<file path="config.mk">
export PLATFORM = asap7
export DESIGN_NAME = branch_predictor_ctrl_flat
export DESIGN_NICKNAME = d
export VERILOG_FILES = /design/src/rtl/branch_predictor_ctrl_if.sv /design/src/rtl/branch_predictor_ctrl.sv /design/src/flat_wrapper.sv
export SDC_FILE = /design/constraint.sdc
export NUM_CORES = 1
export LEC_CHECK = 0
export ABC_AREA = 1
export BUFFER_PORTS_ARGS = -buffer_cell BUFx2_ASAP7_75t_R
export CORE_MARGIN = 3
export CORE_UTILIZATION = 55
export CORNER = TC
export DETAILED_ROUTE_END_ITERATION = 12
export PLACE_DENSITY = 0.78
export RECOVER_POWER = 25
export SYNTH_ARGS = -nofsm -noshare
export SYNTH_HDL_FRONTEND = slang
export SYNTH_SLANG_ARGS = --single-unit
</file>
<file path="constraint.sdc">
# times in ps, capacitances in fF
create_clock -name i_clk -period 420 [get_ports i_clk]
set_input_delay 63 -clock i_clk [delete_from_list [all_inputs] [get_ports i_clk]]
set_output_delay 63 -clock i_clk [all_outputs]
set_load 5 [all_outputs]
</file>
<file path="src/rtl/branch_predictor_ctrl_if.sv">
// Fetch-side lookup and execute-side resolve signals of the branch predictor.
interface branch_predictor_ctrl_if #(
    parameter int CNT_W = 32
);
    logic [31:0]      i_pc_f;
    logic             o_pred_taken_f;
    logic [31:0]      o_pred_target_f;
    logic             i_branch_e;
    logic             i_branch_taken_e;
    logic [31:0]      i_pc_e;
    logic [31:0]      i_pc_plus4_e;
    logic [31:0]      i_target_e;
    logic             i_pred_taken_e;
    logic [31:0]      i_pred_target_e;
    logic             i_stall_e;
    logic             o_mispredict_e;
    logic [31:0]      o_redirect_pc_e;
    logic [CNT_W-1:0] o_branch_cnt;
    logic [CNT_W-1:0] o_mispred_cnt;

    modport master (
        output i_pc_f, i_branch_e, i_branch_taken_e, i_pc_e, i_pc_plus4_e,
               i_target_e, i_pred_taken_e, i_pred_target_e, i_stall_e,
        input  o_pred_taken_f, o_pred_target_f, o_mispredict_e,
               o_redirect_pc_e, o_branch_cnt, o_mispred_cnt
    );

    modport slave (
        input  i_pc_f, i_branch_e, i_branch_taken_e, i_pc_e, i_pc_plus4_e,
               i_target_e, i_pred_taken_e, i_pred_target_e, i_stall_e,
        output o_pred_taken_f, o_pred_target_f, o_mispredict_e,
               o_redirect_pc_e, o_branch_cnt, o_mispred_cnt
    );
endinterface

</file>
<file path="src/rtl/branch_predictor_ctrl.sv">
// Direct-mapped 2-bit counter predictor with tagged BTB and mispredict redirect.
//
// Per-entry counter states:
//   state    | meaning
//   SNT (00) | strongly not taken
//   WNT (01) | weakly not taken (reset value)
//   WT  (10) | weakly taken (value on allocation)
//   ST  (11) | strongly taken
module branch_predictor_ctrl #(
    parameter int IDX_W = 4,
    parameter int TAG_W = 8,
    parameter int CNT_W = 32
) (
    input  logic                    i_clk,
    input  logic                    i_rst,
    branch_predictor_ctrl_if.slave  bus
);
    localparam int DEPTH = 1 << IDX_W;

    localparam logic [1:0] SNT = 2'b00;
    localparam logic [1:0] WNT = 2'b01;
    localparam logic [1:0] WT  = 2'b10;
    localparam logic [1:0] ST  = 2'b11;

    logic             valid_q  [DEPTH];
    logic [TAG_W-1:0] tag_q    [DEPTH];
    logic [31:0]      target_q [DEPTH];
    logic [1:0]       ctr_q    [DEPTH];
    logic [CNT_W-1:0] branch_cnt_q;
    logic [CNT_W-1:0] mispred_cnt_q;

    logic [IDX_W-1:0] idx_f, idx_e;
    logic [TAG_W-1:0] tag_f, tag_e;
    logic             hit_f, hit_e;
    logic             upd, mismatch;
    logic [1:0]       ctr_nxt;

    assign idx_f = bus.i_pc_f[IDX_W+1:2];
    assign tag_f = bus.i_pc_f[IDX_W+TAG_W+1:IDX_W+2];
    assign idx_e = bus.i_pc_e[IDX_W+1:2];
    assign tag_e = bus.i_pc_e[IDX_W+TAG_W+1:IDX_W+2];

    // Bits outside index/tag fields do not take part in prediction.
    logic unused_pc_bits;
    assign unused_pc_bits = ^{bus.i_pc_f[31:IDX_W+TAG_W+2], bus.i_pc_f[1:0],
                              bus.i_pc_e[31:IDX_W+TAG_W+2], bus.i_pc_e[1:0]};

    assign hit_f    = valid_q[idx_f] && (tag_q[idx_f] == tag_f);
    assign hit_e    = valid_q[idx_e] && (tag_q[idx_e] == tag_e);
    assign upd      = bus.i_branch_e && !bus.i_stall_e;
    assign mismatch = (bus.i_branch_taken_e != bus.i_pred_taken_e) ||
                      (bus.i_branch_taken_e && bus.i_pred_taken_e &&
                       (bus.i_pred_target_e != bus.i_target_e));

    // Next counter state for the entry being trained; a miss allocates at WT.
    always_comb begin
        ctr_nxt = WT;
        if (hit_e) begin
            unique case (ctr_q[idx_e])
                SNT:     ctr_nxt = bus.i_branch_taken_e ? WNT : SNT;
                WNT:     ctr_nxt = bus.i_branch_taken_e ? WT  : SNT;
                WT:      ctr_nxt = bus.i_branch_taken_e ? ST  : WNT;
                default: ctr_nxt = bus.i_branch_taken_e ? ST  : WT;
            endcase
        end
    end

    // Table and performance counter state; reset overrides any pending update.
    always_ff @(posedge i_clk) begin
        if (i_rst) begin
            for (int i = 0; i < DEPTH; i++) begin
                valid_q[i]  <= 1'b0;
                tag_q[i]    <= '0;
                target_q[i] <= '0;
                ctr_q[i]    <= WNT;
            end
            branch_cnt_q  <= '0;
            mispred_cnt_q <= '0;
        end else if (upd) begin
            if (hit_e || bus.i_branch_taken_e) begin
                valid_q[idx_e] <= 1'b1;
                tag_q[idx_e]   <= tag_e;
                ctr_q[idx_e]   <= ctr_nxt;
                if (bus.i_branch_taken_e)
                    target_q[idx_e] <= bus.i_target_e;
            end
            if (branch_cnt_q != {CNT_W{1'b1}})
                branch_cnt_q <= branch_cnt_q + CNT_W'(1);
            if (mismatch && (mispred_cnt_q != {CNT_W{1'b1}}))
                mispred_cnt_q <= mispred_cnt_q + CNT_W'(1);
        end
    end

    // Lookup and resolve outputs, purely combinational from current state.
    always_comb begin
        bus.o_pred_taken_f  = hit_f && ctr_q[idx_f][1];
        bus.o_pred_target_f = hit_f ? target_q[idx_f] : 32'd0;
        bus.o_mispredict_e  = upd && mismatch;
        bus.o_redirect_pc_e = bus.i_branch_taken_e ? bus.i_target_e : bus.i_pc_plus4_e;
        bus.o_branch_cnt    = branch_cnt_q;
        bus.o_mispred_cnt   = mispred_cnt_q;
    end
endmodule

</file>
<file path="src/flat_wrapper.sv">
// flat-port wrapper written by rule: the top's interface ports become plain ports
module branch_predictor_ctrl_flat 
#(
    parameter int IDX_W = 4,
    parameter int TAG_W = 8,
    parameter int CNT_W = 32
)
  (i_clk, i_rst, bus_i_pc_f, bus_i_branch_e, bus_i_branch_taken_e, bus_i_pc_e, bus_i_pc_plus4_e, bus_i_target_e, bus_i_pred_taken_e, bus_i_pred_target_e, bus_i_stall_e, bus_o_pred_taken_f, bus_o_pred_target_f, bus_o_mispredict_e, bus_o_redirect_pc_e, bus_o_branch_cnt, bus_o_mispred_cnt);
  branch_predictor_ctrl_if #(.CNT_W(CNT_W)) bus_i ();
  input  logic i_clk;
  input  logic i_rst;
  input wire logic [$bits(bus_i.i_pc_f)-1:0] bus_i_pc_f;
  input wire logic [$bits(bus_i.i_branch_e)-1:0] bus_i_branch_e;
  input wire logic [$bits(bus_i.i_branch_taken_e)-1:0] bus_i_branch_taken_e;
  input wire logic [$bits(bus_i.i_pc_e)-1:0] bus_i_pc_e;
  input wire logic [$bits(bus_i.i_pc_plus4_e)-1:0] bus_i_pc_plus4_e;
  input wire logic [$bits(bus_i.i_target_e)-1:0] bus_i_target_e;
  input wire logic [$bits(bus_i.i_pred_taken_e)-1:0] bus_i_pred_taken_e;
  input wire logic [$bits(bus_i.i_pred_target_e)-1:0] bus_i_pred_target_e;
  input wire logic [$bits(bus_i.i_stall_e)-1:0] bus_i_stall_e;
  output wire logic [$bits(bus_i.o_pred_taken_f)-1:0] bus_o_pred_taken_f;
  output wire logic [$bits(bus_i.o_pred_target_f)-1:0] bus_o_pred_target_f;
  output wire logic [$bits(bus_i.o_mispredict_e)-1:0] bus_o_mispredict_e;
  output wire logic [$bits(bus_i.o_redirect_pc_e)-1:0] bus_o_redirect_pc_e;
  output wire logic [$bits(bus_i.o_branch_cnt)-1:0] bus_o_branch_cnt;
  output wire logic [$bits(bus_i.o_mispred_cnt)-1:0] bus_o_mispred_cnt;
  assign bus_i.i_pc_f = bus_i_pc_f;
  assign bus_i.i_branch_e = bus_i_branch_e;
  assign bus_i.i_branch_taken_e = bus_i_branch_taken_e;
  assign bus_i.i_pc_e = bus_i_pc_e;
  assign bus_i.i_pc_plus4_e = bus_i_pc_plus4_e;
  assign bus_i.i_target_e = bus_i_target_e;
  assign bus_i.i_pred_taken_e = bus_i_pred_taken_e;
  assign bus_i.i_pred_target_e = bus_i_pred_target_e;
  assign bus_i.i_stall_e = bus_i_stall_e;
  assign bus_o_pred_taken_f = bus_i.o_pred_taken_f;
  assign bus_o_pred_target_f = bus_i.o_pred_target_f;
  assign bus_o_mispredict_e = bus_i.o_mispredict_e;
  assign bus_o_redirect_pc_e = bus_i.o_redirect_pc_e;
  assign bus_o_branch_cnt = bus_i.o_branch_cnt;
  assign bus_o_mispred_cnt = bus_i.o_mispred_cnt;
  branch_predictor_ctrl #(.IDX_W(IDX_W), .TAG_W(TAG_W), .CNT_W(CNT_W)) u_core (.i_clk(i_clk), .i_rst(i_rst), .bus(bus_i));
endmodule
</file>
After elaboration in Yosys (flattened, before gate mapping)

Memories as Yosys holds them, arrays and structs flattened.
Index checks and enable logic that the tools add are counted.

Bits in registers: 64
Bits in writable memories: 688
Bits of input ports: 166
Output and inout port bits: 130
Logic and storage cells: 65
Memories kept: 4

Add/sub/neg operators: 2
Eq/ne operators: 8
Mux-type cells: 31
Reductions and logical operators: 18

Memory list:

| memory          | depth | bits a word | read ports | clocked after memory_dff | wr ports | line                        | RTL |
|---|---|---|---|---|---|---|---|
| u_core.target_q | 16    | 32          | 1          | 0                        | 16       | branch_predictor_ctrl.sv:27 | `logic [31:0] target_q [DEPTH];` |
| u_core.tag_q    | 16    | 8           | 2          | 0                        | 16       | branch_predictor_ctrl.sv:26 | `logic [TAG_W-1:0] tag_q [DEPTH];` |
| u_core.ctr_q    | 16    | 2           | 2          | 0                        | 16       | branch_predictor_ctrl.sv:28 | `logic [1:0] ctr_q [DEPTH];` |
| u_core.valid_q  | 16    | 1           | 2          | 0                        | 16       | branch_predictor_ctrl.sv:25 | `logic valid_q [DEPTH];` |

Operators with widths:

| cell                                                                   | count |
|---|---|
| 32-bit 2-to-1 mux                                                      | 3 |
| 32-bit by 1-bit adder with 32-bit output (second input constant)       | 2 |
| 32-bit != test (second input constant)                                 | 2 |
| 32-bit != test                                                         | 1 |
| 32-bit OR reduction                                                    | 1 |
| 1-bit 2-to-1 mux                                                       | 18 |
| 8-bit equality test                                                    | 2 |
| 4-bit 2-to-1 mux                                                       | 4 |
| 1-bit logical AND                                                      | 8 |
| 2-bit 2-to-1 mux                                                       | 4 |
| 8-bit 2-to-1 mux                                                       | 1 |
| 8-bit OR reduction                                                     | 1 |
| 2-bit one-hot mux with 3 select lines                                  | 1 |
| 2-bit AND reduction                                                    | 2 |
| 2-bit by 1-bit equality test with 1-bit output (second input constant) | 1 |
| 2-bit equality test (second input constant)                            | 1 |
| 2-bit logical NOT                                                      | 1 |
| 1-bit logical OR                                                       | 2 |
| 2-bit OR reduction                                                     | 1 |
| 1-bit logical NOT                                                      | 1 |
| 1-bit != test                                                          | 1 |
| 1-bit OR reduction                                                     | 1 |

Logic depth before layout (Yosys ltp)

Gate-level depths: netlist of the first run.
An unclocked memory read counts as a cell.

Word-level depth: 10
Mapped depth: 19
Mapped depth without buffers: 14

Worst setup path after synthesis of the first run

Ideal clock, no wire load.

Kind: input -> output
Start: input bus_i_pc_f[2]
End: output bus_o_pred_target_f[10]
Arrival: 417.0 ps
Required time: 357.0 ps
Path slack: -60.0 ps
Stages: 13
Path buffers: 4
Cells stage by stage: BUFx2 -> INVx1 -> BUFx2 -> BUFx2 -> OA21x2 -> OR3x1 -> AOI21x1 -> NOR2x1 -> OAI22x1 -> NOR3x1 -> NAND3x1 -> BUFx2 -> NOR3x1

Word-level cells in the longest chain between the ends: 4
Elaborated cells on any way between the ends: 6
Those cells by class: eq/ne (1); mux (1); reduce/logical (1); memory (3)

RTL lines:

| item                   | line                        | RTL |
|---|---|---|
| start, declared        | flat_wrapper.sv:12          | `input wire logic [$bits(bus_i.i_pc_f)-1:0] bus_i_pc_f;` |
| memory read 16 x 8 bit | -                           |  |
| 8-bit equality test    | branch_predictor_ctrl.sv:48 | `assign hit_f = valid_q[idx_f] && (tag_q[idx_f] == tag_f);` |
| 1-bit logical AND      | branch_predictor_ctrl.sv:48 |  |
| 32-bit 2-to-1 mux *    | branch_predictor_ctrl.sv:97 | `bus.o_pred_target_f = hit_f ? target_q[idx_f] : 32'd0;` |
| end, declared          | flat_wrapper.sv:22          | `output wire logic [$bits(bus_i.o_pred_target_f)-1:0] bus_o_pred_target_f;` |

Mark *: on every way between the ends. The rest lies on a longest branch, timed or not.

==> summary.md, run 1 <==
| Metric | Value |
|---|---|
| Inst Count DP | 5200 |
| Worst-Margin Slew | 666.9 ps |
| RSZ-0062 raised after global routing | true |
| Pre-Repair DR Iteration Count | 5 |
| GRT Total Usage | 13.03% |
| Final setup vio count | 382 |
| Hold Path Class | input pin to register |
| Yosys reg bits | 752 |
| Tightest hold margin | -1.382 ps |
| Register area share after synthesis | 37.35% |
| Final design area excluding fillers | 649.9 sq um |
| Min-delay src | bus_i_target_e[25] |
| Hold path cells | 2 |
| Flop2flop setup slack | 4 ps |
| Design Power | 4.370 mW |
| Via count | 46.26k |
| Ys async rst share | 0% |
| Relative slew slack | -108.4% |
| Worst Reg-to-Reg Cells | 16 |
| DRT Wirelength | 16870 microns |
| Worst-path maximum fanout | 8 |
| Highest clock rate | 1.878 GHz |
| Initial Utilization | 55.56% |
| Synthesized net count | 4828 |
| Final worst path period share | 126.8% |
| WHS Endpoint | u_core.target_q[9][25] |
| Top FF cell, synth | DFFHQNx1 |
| WP buf/inv | 5 |
| WS Path Type | register to output port |
| Reg2reg start | u_core.tag_q[12][7] |
| Synth top area share | 37.35% |
| Fillers | 5288 |
| Slew Viols, Final | 362 |
| Static Leak | 604.5 nW |
| Clk root buf | BUFx8 |
| CP Launch Type | register |
| Routability cong. | 0.6362 |
| Post-DP HPWL | 11520 microns |
| I/O Pins | 296 |
| Critical Path Max Stage Delay | 57 ps |
| Die span in y | 38.67 microns |
| Synth Area per Inst | 0.1259 sq um |
| Non-filler instance count after layout | 5285 |
| Initial drt markers | 1295 |
| Area delta synth->final | 10.69% |
| Maximum VDD drop | 3790 uV |
| Critical path data arrival time | 470 ps |
| Clock skew | 12.69 ps |
| CTS buffer count | 41 |
| Vias in the first global route | 40.36k |
| CTS tree | built |
| Final WS setup | -112.6 ps |
| Syn Inst Count | 4662 |
| Synth cell types | 39 |
| Ys Warns | 1 |
| Count leader, synth | INVx1 |
| Fin. Hold Viols | 1 |
| Share of post-route cells with drive strength above 1 | 25.94% |
| Critical Path RT | 357 ps |
| Delay-heaviest family, CP | buffers and inverters |
| Largest net degree at the start of global routing | 216 |
| Reg-to-reg endpoint | u_core.tag_q[0][3] |
| DRC | 0 |
| GR Overflow Total | 0 |
| Critical-path cell list | INVx1, OA21x2, OA21x2, OR3x1, AOI21x1, NOR2x1, BUFx3, AOI22x1, NAND3x2, BUFx6f, BUFx6f, NOR3x2, BUFx3 |
| Dpl cell area | 628.5 sq um |
| Critical path capture point type | output port |
| Synth area leader | DFFHQNx1 |
| Die area | 1496 sq um |
| Max_cap viols | 2 |
| Synthesized area | 587.1 sq um |
| Antenna Cells | 0 |
| Failing checks | hold timing, capacitance limit, slew limit, setup timing |
| Die Wd | 38.67 microns |
| H-Tree Depth | 2 |
| Final net count | 5118 |
| Port bufs | 255 |
| DR WL/cell | 3.192 microns |
| CTS Hold Buffers Added | 0 |
| CORE AREA | 1057 sq um |
| CTS clk-pin slew, worst paths | 19 ps |
| Commonest cells post-synth | INVx1 (753), DFFHQNx1 (752), AO21x1 (658) |
| Drt via density | 8.752 |
| Pwr/cell area | 6725 nW/um^2 |
| Outcome | finished with violations |
| First-pass GRT wire length | 24380 microns |
| Clock period minus worst slack | 532.6 ps |
| Critical path's slowest cell | DFFHQNx1 |
| Area contributors post-synth | DFFHQNx1 (37%), AO32x1 (10%), AO21x1 (9.8%), INVx1 (5.6%), BUFx2 (4.9%) |
| Skew-Pair Late Insertion Delay | 106 ps |
| CTS Buffer Depth | 3 |
| Clk sink count | 752 |
| Cell Rows | 120 |
| Antenna-violating nets left | 0 |
## placed cells by master (no fill, tap or decap), types with 53 or more instances in the layout
cell type	count
NAND2x1	118
AOI22x1	53
OA21x2	215
NOR2x1	183
BUFx3	329
AND3x1	59
INVx1	748
AND2x2	112
AOI21x1	138
AO21x1	658
BUFx2	236
AO32x1	513
OAI21x1	227
BUFx6f	131
DFFHQNx1	752
NAND3x1	126
## flip-flops by register name, summed over array words and instances, names as in the netlist
register and cells:
u_core.target_q 512, u_core.ctr_q 32, u_core.bus.o_branch_cnt 32, u_core.bus.o_mispred_cnt 32
u_core.valid_q 16, u_core.tag_q 128
## area by class of cell
type	count	area [sq um]	share of cell area, %
Inverter	757	33.46	5.149
Sequential cell	752	219.3	33.74
Clock inverter	16	2.318	0.3567
Tap cell	301	8.777	1.351
Multi-Input combinational cell	2691	302.0	46.46
Timing Repair Buffer	709	68.37	10.52
Clock buffer	59	15.76	2.425
## how the worst max path moves through the flow
stage | to | depth (start not counted) | from | slack [ps]
after floorplan | u_core.ctr_q[6][1] | 16 | bus_i_pc_e[2] | -4
after global placement | bus_o_pred_taken_f | 14 | bus_i_pc_f[3] | -74
after detailed placement | bus_o_pred_taken_f | 14 | bus_i_pc_f[3] | -76
after CTS | bus_o_pred_target_f[20] | 13 | u_core.tag_q[7][6] | -112
after global routing | bus_o_pred_target_f[10] | 13 | u_core.tag_q[11][2] | -126
final | bus_o_pred_target_f[11] | 13 | u_core.tag_q[11][2] | -113
## per-stage QoR
stage / util [%] / hold WS, ps / TNS [ps] / setup WS (ps)
finish: 61.50 / -1.382 / -15014 / -112.6
global placement: 59.48 / 52.26 / -10269 / -74.14
CTS: 61.56 / 1.361 / -3476 / -112.0
global route: 61.50 / 2.827 / -8051 / -125.6
floorplan: - / 50.64 / -224.4 / -4.299
detailed placement: 59.48 / 53.11 / -11264 / -76.48
## power breakdown
part | switching (mW) | leakage, nW | internal, mW
logic | 0.394 | 414 | 0.240
clock network | 0.788 | 26.7 | 0.811
registers | 0.00577 | 164 | 2.13
## what timing repair did
action	CTS	global route
gates cloned	1	0
setup buffers	3	6
gates resized for setup	116	10
pin swaps	2	4
endpoints found under the setup margin	33	70
## per-layer routing
layer	routed length [microns]	global-route usage [%]	part of all wire [%]	vias up
M5	520	2.521	3.1	17
M3	8015	26.13	48	4450
M1	-	-	-	16700
M6	18	0	0.11	4
M4	3353	6.104	20	425
M7	9	0.05942	0.053	-
M2	4951	28.65	29	24660
## kinds of logic (layout without fill, tap and decap cells)
group	after synthesis	after routing	synth area share (%)
xor gates and xnor gates	41	41	1.120
DFF	752	752	37.35
and+or+nand+nor	776	776	15.48
AOI/OAI and AO/OA	1874	1874	33.94
buffers and inverters	1219	1541	12.11
Power figures use the tool's default switching activity.
==> run 2: changes to the inputs <==
--- a/config.mk
+++ b/config.mk
@@ -11,6 +11,7 @@
 export CORE_UTILIZATION = 55
 export CORNER = TC
 export DETAILED_ROUTE_END_ITERATION = 12
+export GPL_TIMING_DRIVEN = 0
 export PLACE_DENSITY = 0.78
 export RECOVER_POWER = 25
 export SYNTH_ARGS = -nofsm -noshare
==> run 2 against run 1 <==
Against the previous run: the flow finishes with violations (setup timing); cell count up 2.9%; largest power group unchanged; worst setup slack worse by 22 ps; via count up 8.5%; count of clock-buffer cells in the layout unchanged; critical path depth unchanged; fmax down 4.0%; non-clock buffer count up 136; clock skew up 0.57 ps; die area unchanged.
==> summary.md, run 2 (synthesized netlist as in run 1, its figures left out) <==
| Metric | Value |
|---|---|
| Antenna-violating nets left | 0 |
| Flop pwr share | 46.8% |
| Vias in the first global route | 41.10k |
| Pre-Repair DR Iteration Count | 4 |
| Worst Reg-to-Reg Cells | 18 |
| Final WS setup | -134.7 ps |
| WS Path Type | input pin to output port |
| Static Leak | 628.3 nW |
| Skew-Pair Late Insertion Delay | 112 ps |
| Largest net degree at the start of global routing | 26 |
| Most frequent cells in the layout | DFFHQNx1 (752), INVx1 (751), AO21x1 (658) |
| Dpl cell area | 619.5 sq um |
| H-Tree Depth | 2 |
| Die area | 1496 sq um |
| Final net count | 5269 |
| Cell Rows | 120 |
| Area delta synth->final | 14.64% |
| CTS clk-pin slew, worst paths | 17 ps |
| Inst Count DP | 5185 |
| Slew Viols, Final | 0 |
| Antenna Cells | 0 |
| Final core occ | 63.69% |
| Post-DP HPWL | 14840 microns |
| DRT Wirelength | 20730 microns |
| Drt via density | 9.234 |
| Hold path cells | 3 |
| Sw frac | 28.10% |
| Critical Path RT | 357 ps |
| Initial Utilization | 55.56% |
| DRC | 0 |
| Outcome | finished with violations |
| Fin. Hold Viols | 0 |
| Share of post-route cells with drive strength above 1 | 29.52% |
| Max_cap viols | 0 |
| CTS Buffer Depth | 3 |
| Worst-Margin Slew | 220.2 ps |
| Die Wd | 38.67 microns |
| Max FFs per register | 512 |
| Maximum VDD drop | 9188 uV |
| Clock period minus worst slack | 554.7 ps |
| Tightest hold margin | 2.822 ps |
| Clk root buf | BUFx8 |
| Min-delay src | bus_i_pc_e[8] |
| Port bufs | 222 |
| Final worst path period share | 132.1% |
| Die span in y | 38.67 microns |
| Reg2reg start | u_core.tag_q[12][7] |
| CTS tree | built |
| Clock skew | 13.27 ps |
| Reg with most FFs | u_core.target_q |
| Pwr/cell area | 6793 nW/um^2 |
| Pint | 3.287 mW |
| RSZ-0062 raised after global routing | true |
| Relative slew slack | 31.19% |
| CTS buffer count | 42 |
| DR WL/cell | 3.813 microns |
| Critical path data arrival time | 492 ps |
| Worst-path maximum fanout | 10 |
| GRT Total Usage | 15.33% |
| Via count | 50.21k |
| WHS Endpoint | u_core.tag_q[12][2] |
| Net Switching | 1.285 mW |
| Final setup vio count | 209 |
| Highest clock rate | 1.803 GHz |
| Reg-to-reg endpoint | u_core.tag_q[6][6] |
| Hold Path Class | input pin to register |
| Clock share of power | 37.9% |
| Failing checks | setup timing |
| CP Launch Type | input pin |
| Flop2flop setup slack | -24 ps |
| First-pass GRT wire length | 27410 microns |
| Biggest regs | u_core.target_q (512), u_core.tag_q (128) |
| Routability cong. | 0.6837 |
| Fillers | 5117 |
| Clk sink count | 752 |
| GR Overflow Total | 0 |
| Comb power frac | 15.3% |
| Non-filler instance count after layout | 5437 |
| Initial drt markers | 1455 |
| Commonest non-fill, non-tap cell in the layout | DFFHQNx1 |
| Final design area excluding fillers | 673.1 sq um |
| Critical path capture point type | output port |
| CORE AREA | 1057 sq um |
| I/O Pins | 296 |
[run 2: cell types whose count changed in the layout (fill, tap and decap cells not counted), moves of 3 or more]
cell     before  now
BUFx12f       9   50
NAND2x2      14   35
BUFx24        2    6
INVx1       748  751
BUFx3       329  114
BUFx5         0    7
NAND3x1     126   59
NAND3x2      51  118
NAND2x1     118  111
BUFx2       236  589
BUFx4         0   10
BUFx10        9    6
BUFx4f        9   19
BUFx6f      131   60
[run 2: timing repair]
item,in CTS,in global routing
hold buffers,30,0
gates cloned,5,27
setup buffers,28,89
pin swaps,8,38
resized for setup,118,199
endpoints found under the hold margin,168,0
endpoints found under the setup margin,81,196
[run 2: power groups by stage]
stage | clock network, mW | logic [mW] | registers (mW)
floorplan | 0 | 0.468 | 2.22
global placement | 0 | 0.627 | 2.22
detailed placement | 0 | 0.629 | 2.22
CTS | 1.71 | 0.645 | 2.14
global route | 1.77 | 0.705 | 2.14
finish | 1.73 | 0.701 | 2.14
[run 2: per-stage QoR]
| stage | setup TNS (ps) | total power, mW | worst slack, ps |
|---|---|---|---|
| global placement | -18703 | 2.844 | -137.3 |
| global route | -20222 | 4.610 | -141.9 |
| CTS | -3855 | 4.498 | -121.6 |
| detailed placement | -19280 | 2.847 | -138.2 |
| floorplan | -224.4 | 2.685 | -4.299 |
| finish | -19742 | 4.573 | -134.7 |
[run 2: worst max-delay path by stage]
| stage | endpoint | startpoint | slack, ps |
|---|---|---|---|
| 2_1_floorplan | u_core.ctr_q[6][1] | bus_i_pc_e[2] | -4 |
| 3_5_place_dp | bus_o_pred_target_f[18] | bus_i_pc_f[3] | -138 |
| 4_1_cts | bus_o_pred_target_f[10] | u_core.tag_q[7][6] | -122 |
| 6_report | bus_o_pred_target_f[26] | bus_i_pc_f[2] | -135 |
| 5_1_grt | bus_o_pred_target_f[10] | u_core.tag_q[3][2] | -142 |
| 3_3_place_gp | bus_o_pred_target_f[11] | bus_i_pc_f[3] | -137 |
[run 2: metal layers]
metal,global-route usage [%],vias up,routed length [microns]
M1,-,16960,-
M2,32.98,26510,5952
M3,29.09,5911,9295
M4,9.589,742,4522
M5,3.447,71,864
M6,0.1745,10,73
M7,0.1077,-,23
[run 2: cell type report]
type / instances / area (sq um) / share of cell area, %
clock buffers: 59 / 17.34 / 2.575
repair buffers: 386 / 38.45 / 5.712
multi-input cells: 2705 / 313.2 / 46.53
plain buffers: 459 / 39.96 / 5.937
clock inverters: 18 / 2.756 / 0.4094
inverters: 757 / 33.32 / 4.950
flip-flops and latches: 752 / 219.3 / 32.58
well taps: 301 / 8.777 / 1.304
[run 2: worst max-delay path, stage by stage]
cell and delay [ps]:
BUFx12f 15, INVx4 11, BUFx3 30, BUFx4f 36
BUFx2 47, BUFx2 52, BUFx2 53, AO21x1 39
AO21x1 29, AO21x1 22, OA21x2 30, NOR3x2 18
BUFx4f 24
==> run 3: changes to the inputs <==
--- a/config.mk
+++ b/config.mk
@@ -5,14 +5,15 @@
 export SDC_FILE = /design/constraint.sdc
 export NUM_CORES = 1
 export LEC_CHECK = 0
-export ABC_AREA = 1
 export BUFFER_PORTS_ARGS = -buffer_cell BUFx2_ASAP7_75t_R
+export CELL_PAD_IN_SITES_DETAIL_PLACEMENT = 1
+export CELL_PAD_IN_SITES_GLOBAL_PLACEMENT = 1
 export CORE_MARGIN = 3
-export CORE_UTILIZATION = 55
+export CORE_UTILIZATION = 44
 export CORNER = TC
 export DETAILED_ROUTE_END_ITERATION = 12
 export GPL_TIMING_DRIVEN = 0
-export PLACE_DENSITY = 0.78
+export PLACE_DENSITY_LB_ADDON = 0.1
 export RECOVER_POWER = 25
 export SYNTH_ARGS = -nofsm -noshare
 export SYNTH_HDL_FRONTEND = slang
==> constraint.sdc (replaced) <==
# times in ps, capacitances in fF
create_clock -name i_clk -period 420 [get_ports i_clk]
set_input_delay 63 -clock i_clk [delete_from_list [all_inputs] [get_ports i_clk]]
set_output_delay 63 -clock i_clk [all_outputs]
set_load 2 [all_outputs]
==> run 3 against run 2 <==
Against the previous run: the flow still finishes with violations (setup timing); sequential cell count stayed put; count of clock-buffer cells in the layout is 9 higher; final area is 2.3% lower; total power is 2.1% lower; combinational power is 11% lower; sequential share of layout area is 0.76 points higher; synthesized cell count is 3.8% higher; register-to-register slack worse by 49 ps; largest cell class unchanged; highest routed layer unchanged.
==> summary.md, run 3 <==
| Metric | Value |
|---|---|
| Outcome | finished with violations |
| Failing checks | setup timing |
| Max FFs per register | 512 |
| Fillers | 9052 |
| Multi-input gate area | 312.9 sq um |
| WS Path Type | register to output port |
| Slew Viols, Final | 0 |
| Synthesized area | 595.0 sq um |
| Worst-path maximum fanout | 8 |
| DR WL/cell | 4.279 microns |
| Largest net degree at the start of global routing | 24 |
| Cell Rows | 135 |
| Reg with most FFs | u_core.target_q |
| Commonest non-fill, non-tap cell in the layout | DFFHQNx1 |
| Top FF cell, synth | DFFHQNx1 |
| Share of post-route cells with drive strength above 1 | 40.47% |
| Final worst path period share | 136.1% |
| Highest clock rate | 1.749 GHz |
| H-Tree Depth | 2 |
| CTS buffer count | 45 |
| Synthesized net count | 5005 |
| Ys Warns | 1 |
| Routability cong. | 0.6465 |
| Register area | 219.3 sq um |
| Clk root buf | BUFx8 |
| Post-DP HPWL | 17810 microns |
| Relative slew slack | 43.27% |
| Tightest hold margin | 7.300 ps |
| CTS clk-pin slew, worst paths | 25 ps |
| Most frequent cells in the layout | DFFHQNx1 (752), BUFx2 (654), OA21x2 (564) |
| Pwr/cell area | 6807 nW/um^2 |
| Synth area leader | DFFHQNx1 |
| Setup tns final | -14792 ps |
| Die Wd | 42.77 microns |
| Final WS setup | -151.6 ps |
| Initial Utilization | 44.46% |
| Max_cap viols | 0 |
| Count leader, synth | DFFHQNx1 |
| Antenna Cells | 0 |
| Synth cell types | 38 |
| Area delta synth->final | 10.53% |
| Biggest regs | u_core.target_q (512), u_core.tag_q (128) |
| Synth Area per Inst | 0.1230 sq um |
| Clock period minus worst slack | 571.6 ps |
| Ys async rst share | 0% |
| Yosys reg bits | 752 |
| Fin. Hold Viols | 0 |
| Critical path data arrival time | 509 ps |
| Synth top area share | 36.85% |
| Register area share after synthesis | 36.85% |
| Final net count | 5366 |
| Worst-Margin Slew | 181.5 ps |
| DRT Wirelength | 23840 microns |
| GRT Total Usage | 14.66% |
| Syn Inst Count | 4839 |
| GR Overflow Total | 0 |
| Area contributors post-synth | DFFHQNx1 (37%), OA21x2 (9.7%), OAI21x1 (8.0%), OA211x2 (7.9%), NAND2x1 (6.6%) |
| Antenna-violating nets left | 0 |
| RSZ-0062 raised after global routing | true |
| Die area | 1830 sq um |
| Final setup vio count | 209 |
| Drt via density | 9.276 |
| Initial drt markers | 1111 |
| Die span in y | 42.77 microns |
| Final core occ | 49.14% |
| DRC | 0 |
| First-pass GRT wire length | 31680 microns |
| Skew-Pair Late Insertion Delay | 108 ps |
| Port bufs | 214 |
| Maximum VDD drop | 3916 uV |
| CTS tree | built |
| Flop2flop setup slack | -73 ps |
| Critical path capture point type | output port |
| CORE AREA | 1338 sq um |
| Vias in the first global route | 43.54k |
| Hold Path Class | input pin to register |
| Clk sink count | 752 |
| Via count | 51.68k |
| CP Launch Type | register |
| I/O Pins | 296 |
| Critical Path RT | 357 ps |
| Static Leak | 684.7 nW |
| CTS Buffer Depth | 3 |
| Clock skew | 13.05 ps |
| Pre-Repair DR Iteration Count | 6 |
| Commonest cells post-synth | DFFHQNx1 (752), OA21x2 (564), INVx1 (520) |
-- run 3: area by class of cell --
type / count / area share (%)
repair buffers: 321 / 4.405
clock inverters: 12 / 0.2328
flip-flops and latches: 752 / 33.34
multi-input cells: 3030 / 47.58
well taps: 338 / 1.499
plain buffers: 529 / 6.830
clock buffers: 68 / 2.638
inverters: 521 / 3.478
-- run 3: path summary, 6_finish.rpt --
check                                   start                           to  depth (start not counted)
hold reg to reg   u_core.bus.o_branch_cnt[31]  u_core.bus.o_branch_cnt[31]                          1
setup reg to reg           u_core.tag_q[7][1]           u_core.tag_q[0][5]                         12
setup / recovery           u_core.tag_q[5][7]      bus_o_pred_target_f[30]                         12
hold / removal             bus_i_target_e[20]      u_core.target_q[13][20]                          2
-- run 3: kinds of logic after synthesis --
group / after synthesis / share of synthesized area [%]
AO/OA/AOI/OAI: 1809 / 33.27
AND/OR/NAND/NOR: 1171 / 17.91
buffers and inverters: 1057 / 10.63
flip-flops: 752 / 36.85
XOR/XNOR: 48 / 1.294
adder cells (fa/ha/maj): 2 / 0.04410
-- run 3: timing repair --
action                     CTS  global route
hold endpoints to repair    99             6
hold buffers                28             1
gates cloned                11             9
setup endpoints to repair  215           218
setup buffers               35            24
resized for setup          153            40
pin swaps                   33            65
-- run 3: metrics by stage --
| step | instance area [sq um] | cells | setup slack (ps) | power, mW |
|---|---|---|---|---|
| after global routing | 657.7 | 5571 | -166.7 | 4.532 |
| final | 657.7 | 5571 | -151.6 | 4.477 |
| after floorplan | 598.4 | 4839 | -50.06 | 2.652 |
| after CTS | 654.5 | 5544 | -159.1 | 4.454 |
| after detailed placement | 623.9 | 5391 | -157.2 | 2.825 |
| after global placement | 623.9 | 5391 | -156.9 | 2.823 |
-- run 3: routing by layer --
| layer | routed length (microns) | track usage (%) | vias up |
|---|---|---|---|
| M2 | 8376 | 31.93 | 29620 |
| M4 | 2989 | 4.900 | 507 |
| M3 | 11350 | 29.98 | 3966 |
| M1 | - | - | 17560 |
| M6 | 38 | 0.1519 | 8 |
| M7 | 50 | 0.2673 | - |
| M5 | 1030 | 4.121 | 20 |
-- run 3: worst max-delay path, cell delays in order, from the launching register on --
cell and delay (ps):
DFFHQNx1 65, NAND2x1 12, OA211x2 37, OR3x1 31, AND3x1 21, AO21x1 25, XNOR2x2 31, AND4x1 31
AND4x2 41, BUFx12f 22, BUFx12f 25, OA21x2 27, BUFx6f 19
-- run 3: where the power goes --
part           internal (mW)  switching, mW  total, mW
Sequential              2.14         0.0105       2.15
Clock                  0.871          0.825       1.70
Combinational          0.240          0.386      0.627
